### config.mk
export PLATFORM = ihp-sg13g2
export DESIGN_NAME = bladd_seq_ctrl
export DESIGN_NICKNAME = d
export VERILOG_FILES = /design/src/rtl/bladd_seq_pkg.sv /design/src/rtl/bladd_addr_gen.sv /design/src/rtl/bladd_seq_ctrl.sv
export SDC_FILE = /design/constraint.sdc
export NUM_CORES = 1
export LEC_CHECK = 0
export ABC_AREA = 0
export BUFFER_PORTS_ARGS = -buffer_cell sg13g2_buf_2
export CELL_PAD_IN_SITES_DETAIL_PLACEMENT = 1
export CELL_PAD_IN_SITES_GLOBAL_PLACEMENT = 1
export CORE_MARGIN = 20
export CORE_UTILIZATION = 37
export DETAILED_ROUTE_END_ITERATION = 7
export PLACE_DENSITY = 0.79
export SLEW_MARGIN = 20
export SYNTH_ARGS = -nofsm -noshare
export SYNTH_HDL_FRONTEND = slang
export SYNTH_SLANG_ARGS = --single-unit
### constraint.sdc
create_clock -name clk -period 0.9 [get_ports clk]
set_input_delay 0.045 -clock clk [delete_from_list [all_inputs] [get_ports clk]]
set_output_delay 0.045 -clock clk [all_outputs]
set_load 0.02 [all_outputs]
### src/rtl/bladd_seq_pkg.sv
// Shared types and constants for the bit-line addition sequencer.
//   state_e    : sequencer states
//   *_DEF      : default row-address and nibble-count widths
//   NIBBLE_W   : width of one operand slice held per SRAM row
//   STEP_LAT   : cycles spent per nibble (activate, sense, write back)
package bladd_seq_pkg;

    localparam int unsigned ADDR_W_DEF = 6;
    localparam int unsigned LEN_W_DEF  = 3;
    localparam int unsigned NIBBLE_W   = 4;
    localparam int unsigned STEP_LAT   = 3;

    typedef enum logic [2:0] {
        IDLE  = 3'd0,
        ACT   = 3'd1,
        SENSE = 3'd2,
        WB    = 3'd3,
        DONE  = 3'd4
    } state_e;

endpackage

### src/rtl/bladd_addr_gen.sv
// Row address generator for the bit-line addition sequencer.
// Latches the three base rows and the nibble count at command accept, keeps
// the nibble index k, and produces wrapped row addresses (base + k).
//   clk, rst              : clock, async active-high reset
//   load                  : command accepted; latch bases/len, clear k
//   inc                   : advance k to the next nibble
//   src_a_in/src_b_in/dst_in/len_in : command fields
//   wl_addr_a/wl_addr_b   : activated rows for nibble k
//   wr_addr               : destination row for nibble k
//   last_step             : k has reached the final nibble
module bladd_addr_gen
    import bladd_seq_pkg::*;
#(
    parameter int unsigned ADDR_W = ADDR_W_DEF,
    parameter int unsigned LEN_W  = LEN_W_DEF
) (
    input  logic              clk,
    input  logic              rst,
    input  logic              load,
    input  logic              inc,
    input  logic [ADDR_W-1:0] src_a_in,
    input  logic [ADDR_W-1:0] src_b_in,
    input  logic [ADDR_W-1:0] dst_in,
    input  logic [LEN_W-1:0]  len_in,
    output logic [ADDR_W-1:0] wl_addr_a,
    output logic [ADDR_W-1:0] wl_addr_b,
    output logic [ADDR_W-1:0] wr_addr,
    output logic              last_step
);

    logic [ADDR_W-1:0] src_a_q, src_a_d;
    logic [ADDR_W-1:0] src_b_q, src_b_d;
    logic [ADDR_W-1:0] dst_q,   dst_d;
    logic [LEN_W-1:0]  len_q,   len_d;
    logic [LEN_W-1:0]  k_q,     k_d;

    // Base/count capture and step advance
    always_comb begin
        src_a_d = src_a_q;
        src_b_d = src_b_q;
        dst_d   = dst_q;
        len_d   = len_q;
        k_d     = k_q;
        if (load) begin
            src_a_d = src_a_in;
            src_b_d = src_b_in;
            dst_d   = dst_in;
            len_d   = len_in;
            k_d     = '0;
        end else if (inc) begin
            k_d = k_q + LEN_W'(1);
        end
    end

    always_ff @(posedge clk or posedge rst) begin
        if (rst) begin
            src_a_q <= '0;
            src_b_q <= '0;
            dst_q   <= '0;
            len_q   <= '0;
            k_q     <= '0;
        end else begin
            src_a_q <= src_a_d;
            src_b_q <= src_b_d;
            dst_q   <= dst_d;
            len_q   <= len_d;
            k_q     <= k_d;
        end
    end

    // Addition truncates to ADDR_W, so running past the top row wraps to row 0
    assign wl_addr_a = src_a_q + ADDR_W'(k_q);
    assign wl_addr_b = src_b_q + ADDR_W'(k_q);
    assign wr_addr   = dst_q   + ADDR_W'(k_q);
    assign last_step = (k_q == len_q);

endmodule

### src/rtl/bladd_seq_ctrl.sv
// In-array bit-line addition sequencer.
// For each nibble: dual-wordline activate rows A and B, latch sensed BL/BLB
// into the external CLA2 slice, write SUM back to the destination row and
// chain the carry into the next nibble.
// Optional abort support is compiled in with `define BLADD_SEQ_ABORT_EN.
//   clk, rst                         : clock, async active-high reset
//   cmd_valid/cmd_ready              : command handshake (ready only when idle)
//   cmd_src_a/cmd_src_b/cmd_dst      : nibble-0 rows of A, B and result
//   cmd_len/cmd_cin                  : nibble count minus one, carry-in
//   wl_en/wl_addr_a/wl_addr_b        : dual-wordline activation
//   bl_in/blb_in                     : sensed A&B / ~(A|B), valid after wl_en
//   add_bl/add_blb/add_cin           : registered operands to CLA2
//   add_sum/add_cout                 : CLA2 results
//   wr_en/wr_addr/wr_data            : SUM write-back
//   done/carry_out                   : completion pulse, final carry
//   abort/aborted (optional)         : stop request, abort status
module bladd_seq_ctrl
    import bladd_seq_pkg::*;
#(
    parameter int unsigned ADDR_W = ADDR_W_DEF,
    parameter int unsigned LEN_W  = LEN_W_DEF
) (
    input  logic                clk,
    input  logic                rst,
`ifdef BLADD_SEQ_ABORT_EN
    input  logic                abort,
    output logic                aborted,
`endif
    input  logic                cmd_valid,
    output logic                cmd_ready,
    input  logic [ADDR_W-1:0]   cmd_src_a,
    input  logic [ADDR_W-1:0]   cmd_src_b,
    input  logic [ADDR_W-1:0]   cmd_dst,
    input  logic [LEN_W-1:0]    cmd_len,
    input  logic                cmd_cin,
    output logic                wl_en,
    output logic [ADDR_W-1:0]   wl_addr_a,
    output logic [ADDR_W-1:0]   wl_addr_b,
    input  logic [NIBBLE_W-1:0] bl_in,
    input  logic [NIBBLE_W-1:0] blb_in,
    output logic [NIBBLE_W-1:0] add_bl,
    output logic [NIBBLE_W-1:0] add_blb,
    output logic                add_cin,
    input  logic [NIBBLE_W-1:0] add_sum,
    input  logic                add_cout,
    output logic                wr_en,
    output logic [ADDR_W-1:0]   wr_addr,
    output logic [NIBBLE_W-1:0] wr_data,
    output logic                done,
    output logic                carry_out
);

    state_e                state_q, state_d;
    logic                  carry_q, carry_d;
    logic [NIBBLE_W-1:0]   bl_q, bl_d;
    logic [NIBBLE_W-1:0]   blb_q, blb_d;
    logic                  carry_out_q, carry_out_d;
    logic                  accept_c;
    logic                  inc_c;
    logic                  last_step_c;

    assign accept_c = cmd_valid & (state_q == IDLE);

`ifdef BLADD_SEQ_ABORT_EN
    logic abort_c;
    logic aborted_q, aborted_d;

    // Abort only acts while an operation is in flight
    assign abort_c = abort & ((state_q == ACT) || (state_q == SENSE) || (state_q == WB));

    always_comb begin
        aborted_d = aborted_q;
        if (accept_c) begin
            aborted_d = 1'b0;
        end else if (abort_c) begin
            aborted_d = 1'b1;
        end
    end

    always_ff @(posedge clk or posedge rst) begin
        if (rst) begin
            aborted_q <= 1'b0;
        end else begin
            aborted_q <= aborted_d;
        end
    end

    assign aborted = aborted_q;
`endif

    // Next-state, datapath capture and per-state strobes
    always_comb begin
        state_d     = state_q;
        carry_d     = carry_q;
        bl_d        = bl_q;
        blb_d       = blb_q;
        carry_out_d = carry_out_q;
        cmd_ready   = 1'b0;
        wl_en       = 1'b0;
        wr_en       = 1'b0;
        done        = 1'b0;
        inc_c       = 1'b0;

        case (state_q)
            IDLE: begin
                cmd_ready = 1'b1;
                if (cmd_valid) begin
                    carry_d     = cmd_cin;
                    carry_out_d = 1'b0;
                    state_d     = ACT;
                end
            end
            ACT: begin
                wl_en   = 1'b1;
                state_d = SENSE;
            end
            SENSE: begin
                bl_d    = bl_in;
                blb_d   = blb_in;
                state_d = WB;
            end
            WB: begin
                wr_en   = 1'b1;
                carry_d = add_cout;
                if (last_step_c) begin
                    // Publish the final carry on DONE entry so it is valid with the pulse
                    carry_out_d = add_cout;
                    state_d     = DONE;
                end else begin
                    inc_c   = 1'b1;
                    state_d = ACT;
                end
            end
            DONE: begin
                done    = 1'b1;
                state_d = IDLE;
            end
            default: begin
                state_d = IDLE;
            end
        endcase

`ifdef BLADD_SEQ_ABORT_EN
        // Aborted nibble is neither written nor allowed to update the carry
        if (abort_c) begin
            wr_en       = 1'b0;
            inc_c       = 1'b0;
            carry_d     = carry_q;
            carry_out_d = 1'b0;
            state_d     = DONE;
        end
`endif
    end

    always_ff @(posedge clk or posedge rst) begin
        if (rst) begin
            state_q     <= IDLE;
            carry_q     <= 1'b0;
            bl_q        <= '0;
            blb_q       <= '0;
            carry_out_q <= 1'b0;
        end else begin
            state_q     <= state_d;
            carry_q     <= carry_d;
            bl_q        <= bl_d;
            blb_q       <= blb_d;
            carry_out_q <= carry_out_d;
        end
    end

    bladd_addr_gen #(
        .ADDR_W (ADDR_W),
        .LEN_W  (LEN_W)
    ) u_addr_gen (
        .clk       (clk),
        .rst       (rst),
        .load      (accept_c),
        .inc       (inc_c),
        .src_a_in  (cmd_src_a),
        .src_b_in  (cmd_src_b),
        .dst_in    (cmd_dst),
        .len_in    (cmd_len),
        .wl_addr_a (wl_addr_a),
        .wl_addr_b (wl_addr_b),
        .wr_addr   (wr_addr),
        .last_step (last_step_c)
    );

    assign add_bl    = bl_q;
    assign add_blb   = blb_q;
    assign add_cin   = carry_q;
    assign wr_data   = add_sum;
    assign carry_out = carry_out_q;

endmodule

==> run metrics, run 1 <==
# H-tree levels 3; fmax 0.8361 GHz; status finished, violations left; clock slew at reported path FFs 0.04 ns; syn avg cell area 20.66 sq um; Sink Count 37; gr ovfl total 0; Die Area 0.01896 sq mm; Peak supply drop 12.21 mV; PD cells 1813 mW/mm^2; GRT Total Usage 5.698%; Setup WS post-layout -0.2960 ns; Synth cell types 28; Post-route DRC 0; sequential fraction of the synthesis area 51.31%; iteration count of the initial detailed-routing pass 4; sum of negative setup slack -3.282 ns; row count 25; antenna cells 0; Final Max Slew Viols 0; Chip Height 137.7 um; Reg2Reg Setup Slack -0.06 ns; most frequent cells in the layout buf_2, dfrbpq_1, buf_1, mux2_1, xnor2_1; Well Taps 0; share of post-route cells with drive strength above 1 39.07%; commonest non-fill, non-tap cell in the layout buf_2; startpoint types flip-flop; number of placed I/O pins 74; drt via density 5.305; RSZ-0062 raised after global routing true; Crit path top cell by count buf_2; flops & latches, synth 37; max-fanout violation count 0; synth warn 1; syn_nets 209; drt total wl 7.881 mm; Final Hold Viols 0; CTS tree done; critical path type reg2out; largest net degree at the start of global routing 9; CP required 0.85 ns; total CTS buffers 9; first-pass GRT wire length 11.92 mm; Worst Path Arrival 1.15 ns; via count 1,602; final cell count without fillers 302; fin crit period 1.196 ns; Synth Cell Area 0.003533 sq mm; failing checks setup timing; CP top delay family buffers and inverters; worst rel slew slack 91.84%; antenna violations before repair 0; CTS root buf buf_4; total of max-cap violations 0; Layout Area Growth over Synthesis 39.75%; nets 339; initial core utilization 38.36%; vias in the first global route 1,751; fin util 53.62%; final period utilization 132.9%; buffers added on ports 65; Clock Latency Late Sink 0.22 ns; clk_skew 0.004156 ns; slowest stage delay, CP 0.20 ns; Worst Path Buf+Inv 3; Routed Antenna Nets 0; gpl congestion 0.5328; hpwl dp 5.930 mm; Post-Place Cells 260; Synth Instances 171; CTS max path bufs 2; Setup Viol. Count Final 22; WL/cell 26.10 um; predominant post-synthesis flop cell dfrbpq_1; CP Cell Sequence buf_2 -> or2_1 -> a221oi_1 -> buf_2 -> nor2_2 -> xnor2_1 -> buf_2; core area 0.009208 sq mm; Worst Path Max Fanout 3; crit end category output port; total leakage power 279.2 nW; highest-delay cell along the critical path dfrbpq_2; Hold WC Path Type in2reg; pin slew with the least headroom to its limit 0.2047 ns; WHS 0.01498 ns; initial DRC count 74; Die Width 137.7 um
sequential cells by signal, indices dropped and copies added, names as in the netlist:
name,flops
u_addr_gen.k_q,3
u_addr_gen.src_a_q,6
add_bl,4
state_q,3
carry_out,1
u_addr_gen.len_q,3
add_cin,1
u_addr_gen.dst_q,6
add_blb,4
u_addr_gen.src_b_q,6
synth_stat cells, drive strengths merged, types with 4 or more instances:
cell | count | area (sq um)
dfrbpq | 37 | 1813
mux2 | 31 | 564.3
xnor2 | 15 | 217.7
buf | 11 | 163.3
and2 | 10 | 90.72
o21ai | 10 | 90.72
xor2 | 9 | 130.6
nor2 | 8 | 61.69
nor3 | 6 | 61.69
a22oi | 5 | 54.24
or3 | 5 | 63.50
inv | 4 | 21.77
nand2 | 4 | 32.66
nand3 | 4 | 36.29
worst paths after layout:
check / cells past startpoint / startpoint / end
setup / recovery: 7 / u_addr_gen.k_q[1]$_DFFE_PP0P_ / wl_addr_a[4]
hold / removal: 2 / blb_in[0] / add_blb[0]$_DFFE_PP0P_
hold reg to reg: 1 / add_bl[2]$_DFFE_PP0P_ / add_bl[2]$_DFFE_PP0P_
min in group asynchronous: 2 / rst / add_blb[2]$_DFFE_PP0P_
setup reg to reg: 7 / u_addr_gen.k_q[1]$_DFFE_PP0P_ / carry_out$_DFFE_PP0P_
max in group asynchronous: 3 / rst / u_addr_gen.src_a_q[5]$_DFFE_PP0P_
worst register-to-register path: stages (launching register included):
cell      delay [ns]
dfrbpq_2        0.20
buf_1           0.08
xor2_1          0.11
nor3_2          0.12
buf_8           0.11
buf_2           0.09
nand3_1         0.08
nand3_1         0.04
layer usage:
metal	routed length (um)	vias up	track usage (%)	share of wire, %
Metal1	-	881	-	-
Metal2	4569	712	14.96	58
Metal3	3282	9	8.619	42
Metal4	30	0	0	0.38
Metal5	0	-	0	0
metrics by stage:
step	setup WS (ns)	power, mW	area (sq um)
2_1_floorplan	0.004074	6.257	3533
3_3_place_gp	-0.06285	7.628	4289
3_5_place_dp	-0.1234	7.737	4289
4_1_cts	-0.2864	8.842	4692
5_1_grt	-0.3946	9.483	4937
6_report	-0.2960	8.951	4937
timing repair:
item / in CTS / in global routing
resized for setup: 19 / 11
setup endpoints to repair: 36 / 50
hold endpoints to repair: 3 / 10
hold buffers: 3 / 10
setup buffers: 14 / 6
pin swaps: 13 / 9
cells by family (layout without fill, tap and decap cells):
family,after synthesis,count (layout),share of synthesized area [%]
AO/OA/AOI/OAI,20,20,5.645
buffers and inverters,15,146,5.239
AND/OR/NAND/NOR,44,44,11.97
multiplexers,31,31,15.97
XOR/XNOR,24,24,9.862
flip-flops,37,37,51.31
where the power goes:
group | internal (mW) | total, mW | switching (mW)
sequential | 3.36 | 3.75 | 0.396
clock | 0.376 | 0.746 | 0.370
combinational | 2.34 | 4.45 | 2.12
total | 6.07 | 8.95 | 2.88
layout make-up:
class	instances	area (sq um)
clock inverter	3	16.33
multi-input combinational	119	1591
fill	593	4271
clock buffer	9	130.6
timing repair buffer	130	1350
sequential	37	1822
inverter	4	27.22
Power figures use the tool's default switching activity.
==> run 2: changes to the inputs <==
CORE_UTILIZATION = 25   (was 37)
GPL_ROUTABILITY_DRIVEN = 1   (was unset)
PLACE_DENSITY = 0.57   (was 0.79)
==> run metrics, run 2 (synthesis gave the netlist of run 1 again) <==
crit end category output port; Final Hold Viols 0 (unchanged); GRT Metal3 Usage 7.031% (-1.6 points); total CTS buffers 9 (unchanged); busiest grt layer Metal2; commonest non-fill, non-tap cell in the layout buf_2; Reg2Reg Setup Slack -0.15 ns (-0.09 ns); Peak supply drop 20.99 mV (+72%); CTS tree done; first-pass GRT wire length 12.31 mm (+3.3%); antenna cells 0 (unchanged); nets 360 (+6.2%); final period utilization 128.4% (-4.5 points); initial core utilization 26.28% (-12 points); critical path type reg2out; core area 0.01344 sq mm (+46%); Die Width 158.9 um (+15%); row count 30 (+20%); GRT Total Usage 4.400% (-1.3 points); share of post-route cells with drive strength above 1 40.87% (+1.8 points); hold path start bl_in[3]; Clock power frac 8.3% (about the same); hpwl dp 6.348 mm (+7.1%); RR Startpoint u_addr_gen.k_q[1]$_DFFE_PP0P_; CP required 0.85 ns (about the same); Fill cells 922 (+55%); failing checks setup timing; Setup WS post-layout -0.2552 ns (+0.04084 ns); CTS root buf buf_4; most frequent cells in the layout buf_2, dfrbpq_1, mux2_1, buf_1, dlygate4sd3_1; fmax 0.8657 GHz (+3.5%); fin util 40.24% (-13 points); Metal4 Use GR 0% (unchanged); sw frac 31.57% (-0.65 points); vias in the first global route 1,819 (+3.9%); final instance area 0.005411 sq mm (+9.6%); iteration count of the initial detailed-routing pass 4 (unchanged); buffers added on ports 65 (unchanged); combinational share of power 51.6% (+1.8 points); top flop regs u_addr_gen.dst_q: 6 flops, u_addr_gen.src_a_q: 6 flops, u_addr_gen.src_b_q: 6 flops; Hold WC Path Type in2reg; # H-tree levels 3 (unchanged); PD cells 1727 mW/mm^2 (-4.7%); gr ovfl total 0 (unchanged); total leakage power 523.4 nW (+87%); WL/cell 26.05 um (-0.19%); crit path launch u_addr_gen.k_q[1]$_DFFE_PP0P_; Worst Path Arrival 1.11 ns (-0.04 ns); Sink Count 37 (unchanged); Setup Viol. Count Final 26 (+18%); antenna violations before repair 0 (unchanged); largest net degree at the start of global routing 9 (unchanged); Flop pwr share 40.2% (-1.7 points); drt total wl 8.413 mm (+6.8%); status finished, violations left; clk_skew 0.003118 ns (-0.001038 ns); Post-route DRC 0 (unchanged); Well Taps 0 (unchanged); gpl congestion 0.5231 (-1.8%); Clock Latency Late Sink 0.23 ns (about the same); Layout Area Growth over Synthesis 53.16%; CTS max path bufs 2 (unchanged); RSZ-0062 raised after global routing true; via count 1,683 (+5.1%); Final Max Slew Viols 0 (unchanged); Routed Antenna Nets 0 (unchanged); max-fanout violation count 0 (unchanged); placed inst area 0.004375 sq mm (+2.0%); worst rel slew slack 92.98% (+1.1 points); startpoint types flip-flop; GRT Metal2 Usage 11.04% (-3.9 points); drt via density 5.211 (-1.8%); total of max-cap violations 0 (unchanged); Sw Pwr 2.950 mW (+2.3%); Power Internal 6.394 mW (+5.4%); Worst Path Max Fanout 6 (+3); Die Area 0.02524 sq mm (+33%); clock slew at reported path FFs 0.04 ns (about the same); Chip Height 158.9 um (+15%); number of placed I/O pins 74 (unchanged); fin crit period 1.155 ns (-0.04084 ns); pin slew with the least headroom to its limit 0.1760 ns (-0.02869 ns); initial DRC count 41 (-45%)
## run 2: changes by cell type in the layout (fill, tap and decap cells not counted), moves of 2 or more
| cell | change |
|---|---|
| buf_8 | +8 |
| buf_2 | -3 |
| dlygate4sd3_1 | +14 |
| and2_1 | -3 |
| buf_4 | +2 |
| and2_2 | +3 |
## run 2: layout make-up
cell class | instances | area, sq um | share of cell area [%]
clock inverters | 3 | 16.33 | 0.3018
clock buffers | 9 | 130.6 | 2.414
inverters | 4 | 23.59 | 0.4359
repair buffers | 151 | 1807 | 33.40
multi-input cells | 119 | 1609 | 29.75
flip-flops and latches | 37 | 1823 | 33.70
## run 2: power by group through the flow
| stage | logic (mW) | clock network (mW) | registers [mW] |
|---|---|---|---|
| after floorplan | 2.46 | 0 | 3.80 |
| after global placement | 3.97 | 0 | 3.75 |
| after detailed placement | 4.01 | 0 | 3.78 |
| after CTS | 4.34 | 0.812 | 3.77 |
| after global routing | 5.19 | 0.876 | 3.83 |
| final | 4.82 | 0.773 | 3.75 |
## run 2: per-layer routing
| layer | share of wire [%] | vias to the layer above | wire (um) |
|---|---|---|---|
| Metal5 | 0 | - | 0 |
| Metal4 | 0.51 | 0 | 43 |
| Metal3 | 42 | 10 | 3575 |
| Metal2 | 57 | 749 | 4794 |
| Metal1 | - | 924 | - |
## run 2: timing repair
action	4_1_cts	5_1_grt
gates resized for setup	23	29
hold buffers	16	11
setup endpoints to repair	32	51
setup buffers	13	13
endpoints found under the hold margin	16	11
pin swaps	12	22
## run 2: critical path: stages, from the launching register on
cell      delay, ns
dfrbpq_2       0.19
buf_8          0.08
or2_1          0.11
a221oi_1       0.13
buf_2          0.12
nor3_2         0.04
xor2_1         0.10
buf_2          0.11
## run 2: worst paths after layout
check                                                         end  cells after the start
worst max-delay path                                 wl_addr_a[5]                      7
worst min-delay path                        add_bl[3]$_DFFE_PP0P_                      2
worst max register to register              carry_out$_DFFE_PP0P_                      8
worst min register to register             add_blb[3]$_DFFE_PP0P_                      1
max in group asynchronous       u_addr_gen.src_a_q[1]$_DFFE_PP0P_                      4
min in group asynchronous                   add_bl[2]$_DFFE_PP0P_                      2
## run 2: metrics by stage
step           setup WS [ns]  cells  hold WS (ns)  TNS [ns]  power [mW]
2_1_floorplan       0.004074    171        0.1615         0       6.257
3_3_place_gp        -0.09441    266       0.09008   -0.8128       7.726
5_1_grt              -0.3303    323     0.0003735    -5.230       9.894
3_5_place_dp         -0.1164    266       0.09008   -0.9694       7.786
6_report             -0.2552    323       0.01273    -3.309       9.344
4_1_cts              -0.2889    300     0.0005740    -3.814       8.924
==> run 3: changes to the inputs <==
PLACE_DENSITY = 0.55   (was 0.57)
clock period = 1.12 ns   (was 0.9 ns; I/O delays follow)
==> run metrics, run 3 (synthesis gave the netlist of run 1 again) <==
Die Width 158.9 um (unchanged); Metal3 WL 3.589 mm (+0.39%); drt via density 5.400 (+3.6%); Clock power frac 9.1% (+0.8 points); RR Startpoint u_addr_gen.k_q[0]$_DFFE_PP0P_; CP top delay family buffers and inverters; Reg2Reg Depth 6 (-2); clk_skew 0.002556 ns (-0.0005619 ns); worst rel slew slack 90.71% (-2.3 points); core area 0.01344 sq mm (unchanged); max-fanout violation count 0 (unchanged); Clock Latency Late Sink 0.23 ns (about the same); WL/cell 27.61 um (+6.0%); hold depth 2 (unchanged); pin slew with the least headroom to its limit 0.2329 ns (+0.05691 ns); total power after layout 6.933 mW (-26%); Setup WS post-layout -0.09191 ns (+0.1632 ns); Power Internal 4.680 mW (-27%); status finished, violations left; total of max-cap violations 0 (unchanged); Crit path top cell by count buf_2; end of the worst register-to-register path carry_out$_DFFE_PP0P_; Sink Count 37 (unchanged); Chip Height 158.9 um (unchanged); failing checks setup timing; Worst Path Max Fanout 3 (-3); Hold Path End u_addr_gen.dst_q[2]$_DFFE_PP0P_; CTS max path bufs 2 (unchanged); Layout Area Growth over Synthesis 35.85%; via count 1,566 (-7.0%); crit end category output port; iteration count of the initial detailed-routing pass 4 (unchanged); sw frac 32.49% (+0.92 points); pre-CTS WS 0.03463 ns (+0.1511 ns); Setup Viol. Count Final 9 (-65%); slowest stage delay, CP 0.21 ns (+0.02 ns); critical path type reg2out; initial core utilization 26.28% (unchanged); nets 327 (-9.2%); largest net degree at the start of global routing 9 (unchanged); Peak supply drop 12.76 mV (-39%); Sw Pwr 2.252 mW (-24%); startpoint types flip-flop; commonest non-fill, non-tap cell in the layout buf_2; Flop pwr share 43.6% (+3.4 points); RSZ-0062 raised after global routing true; CP required 1.06 ns (+0.21 ns); total leakage power 549.4 nW (+5.0%); CP Cell Sequence buf_8 -> or2_1 -> a221oi_1 -> buf_2 -> nor3_2 -> xor2_1 -> buf_2; top flop regs u_addr_gen.dst_q: 6 flops, u_addr_gen.src_a_q: 6 flops, u_addr_gen.src_b_q: 6 flops; gr ovfl total 0 (unchanged); final period utilization 108.2%; combinational share of power 47.3% (-4.3 points); highest-delay cell along the critical path dfrbpq_2; hold path start cmd_dst[2]; PD cells 1445 mW/mm^2 (-16%); # H-tree levels 3 (unchanged); number of placed I/O pins 74 (unchanged); share of post-route cells with drive strength above 1 35.17% (-5.7 points); Die Area 0.02524 sq mm (unchanged); Worst Path Arrival 1.16 ns (+0.05 ns); Fill cells 949 (+2.9%); Post-route DRC 0 (unchanged); fmax 0.8251 GHz; antenna violations before repair 0 (unchanged); drt total wl 8.007 mm (-4.8%); CTS root buf buf_4; gpl congestion 0.5207 (-0.46%); Well Taps 0 (unchanged); Worst Path Buf+Inv 3 (unchanged); hpwl dp 6.074 mm (-4.3%); wl on Metal2 4.418 mm (-7.8%); fin crit period 1.212 ns; antenna cells 0 (unchanged); Final Hold Viols 0 (unchanged); GRT Total Usage 4.350% (-0.050 points); Reg2Reg Setup Slack 0.10 ns (+0.25 ns); vias in the first global route 1,717 (-5.6%); most frequent cells in the layout buf_2, dfrbpq_1, mux2_1, buf_1, dlygate4sd3_1; CTS tree done; Final Max Slew Viols 0 (unchanged); first-pass GRT wire length 12.07 mm (-1.9%); initial DRC count 52 (+27%); Routed Antenna Nets 0 (unchanged); Metal4 wire len 0 um (-100%); buffers added on ports 65 (unchanged); clock slew at reported path FFs 0.04 ns (about the same); Hold WC Path Type in2reg; total CTS buffers 9 (unchanged); row count 30 (unchanged)
-- run 3: cell types whose count changed in the layout (fill, tap and decap cells not counted), sizes merged --
cell / delta
buf: -24
dlygate4sd3: -9
-- run 3: worst max-delay path by stage --
stage	start	end	slack [ns]	depth (start not counted)
floorplan	rst	add_bl[0]$_DFFE_PP0P_	0.21	1
global placement	u_addr_gen.k_q[0]$_DFFE_PP0P_	carry_out$_DFFE_PP0P_	0.07	5
global route	u_addr_gen.k_q[1]$_DFFE_PP0P_	wl_addr_a[4]	-0.19	7
detailed placement	u_addr_gen.k_q[0]$_DFFE_PP0P_	carry_out$_DFFE_PP0P_	0.03	5
CTS	u_addr_gen.k_q[1]$_DFFE_PP0P_	wl_addr_a[4]	-0.09	6
finish	u_addr_gen.k_q[1]$_DFFE_PP0P_	wl_addr_a[5]	-0.09	7
-- run 3: cell type report --
cell class | instances | area, sq um | share of cell area [%]
Sequential cell | 37 | 1818 | 37.88
Multi-Input combinational cell | 119 | 1580 | 32.93
Timing Repair Buffer | 118 | 1232 | 25.67
Clock buffer | 9 | 130.6 | 2.722
Inverter | 4 | 21.77 | 0.4537
Clock inverter | 3 | 16.33 | 0.3403
-- run 3: power groups by stage --
| stage | combinational (mW) | sequential (mW) | clock [mW] |
|---|---|---|---|
| finish | 3.28 | 3.03 | 0.628 |
| global route | 3.57 | 3.09 | 0.714 |
| CTS | 3.11 | 3.03 | 0.657 |
| detailed placement | 2.98 | 3.06 | 0 |
| global placement | 2.96 | 3.05 | 0 |
| floorplan | 1.97 | 3.05 | 0 |
-- run 3: repair_timing --
| item | CTS | global route |
|---|---|---|
| gates cloned | 0 | 0 |
| hold buffers | 3 | 15 |
| setup buffers | 7 | 8 |
| pin swaps | 4 | 12 |
| endpoints found under the setup margin | 10 | 15 |
| gates resized for setup | 9 | 10 |
| endpoints found under the hold margin | 3 | 16 |
-- run 3: stage by stage --
step	setup TNS [ns]	area [sq um]	util, %	instances	hold slack, ns
3_3_place_gp	0	4135	30.76	245	0.1121
6_report	-0.3774	4799	35.70	290	0.01467
2_1_floorplan	0	3533	-	171	0.1725
4_1_cts	-0.3735	4433	32.97	267	0.0005344
3_5_place_dp	0	4135	30.76	245	0.1121
5_1_grt	-1.411	4799	35.70	290	0.0001490
-- run 3: metal layers --
layer	global-route usage, %	share of wire (%)	vias up
Metal1	-	-	854
Metal5	0	0	-
Metal3	7.208	45	0
Metal4	0	0	0
Metal2	10.58	55	712
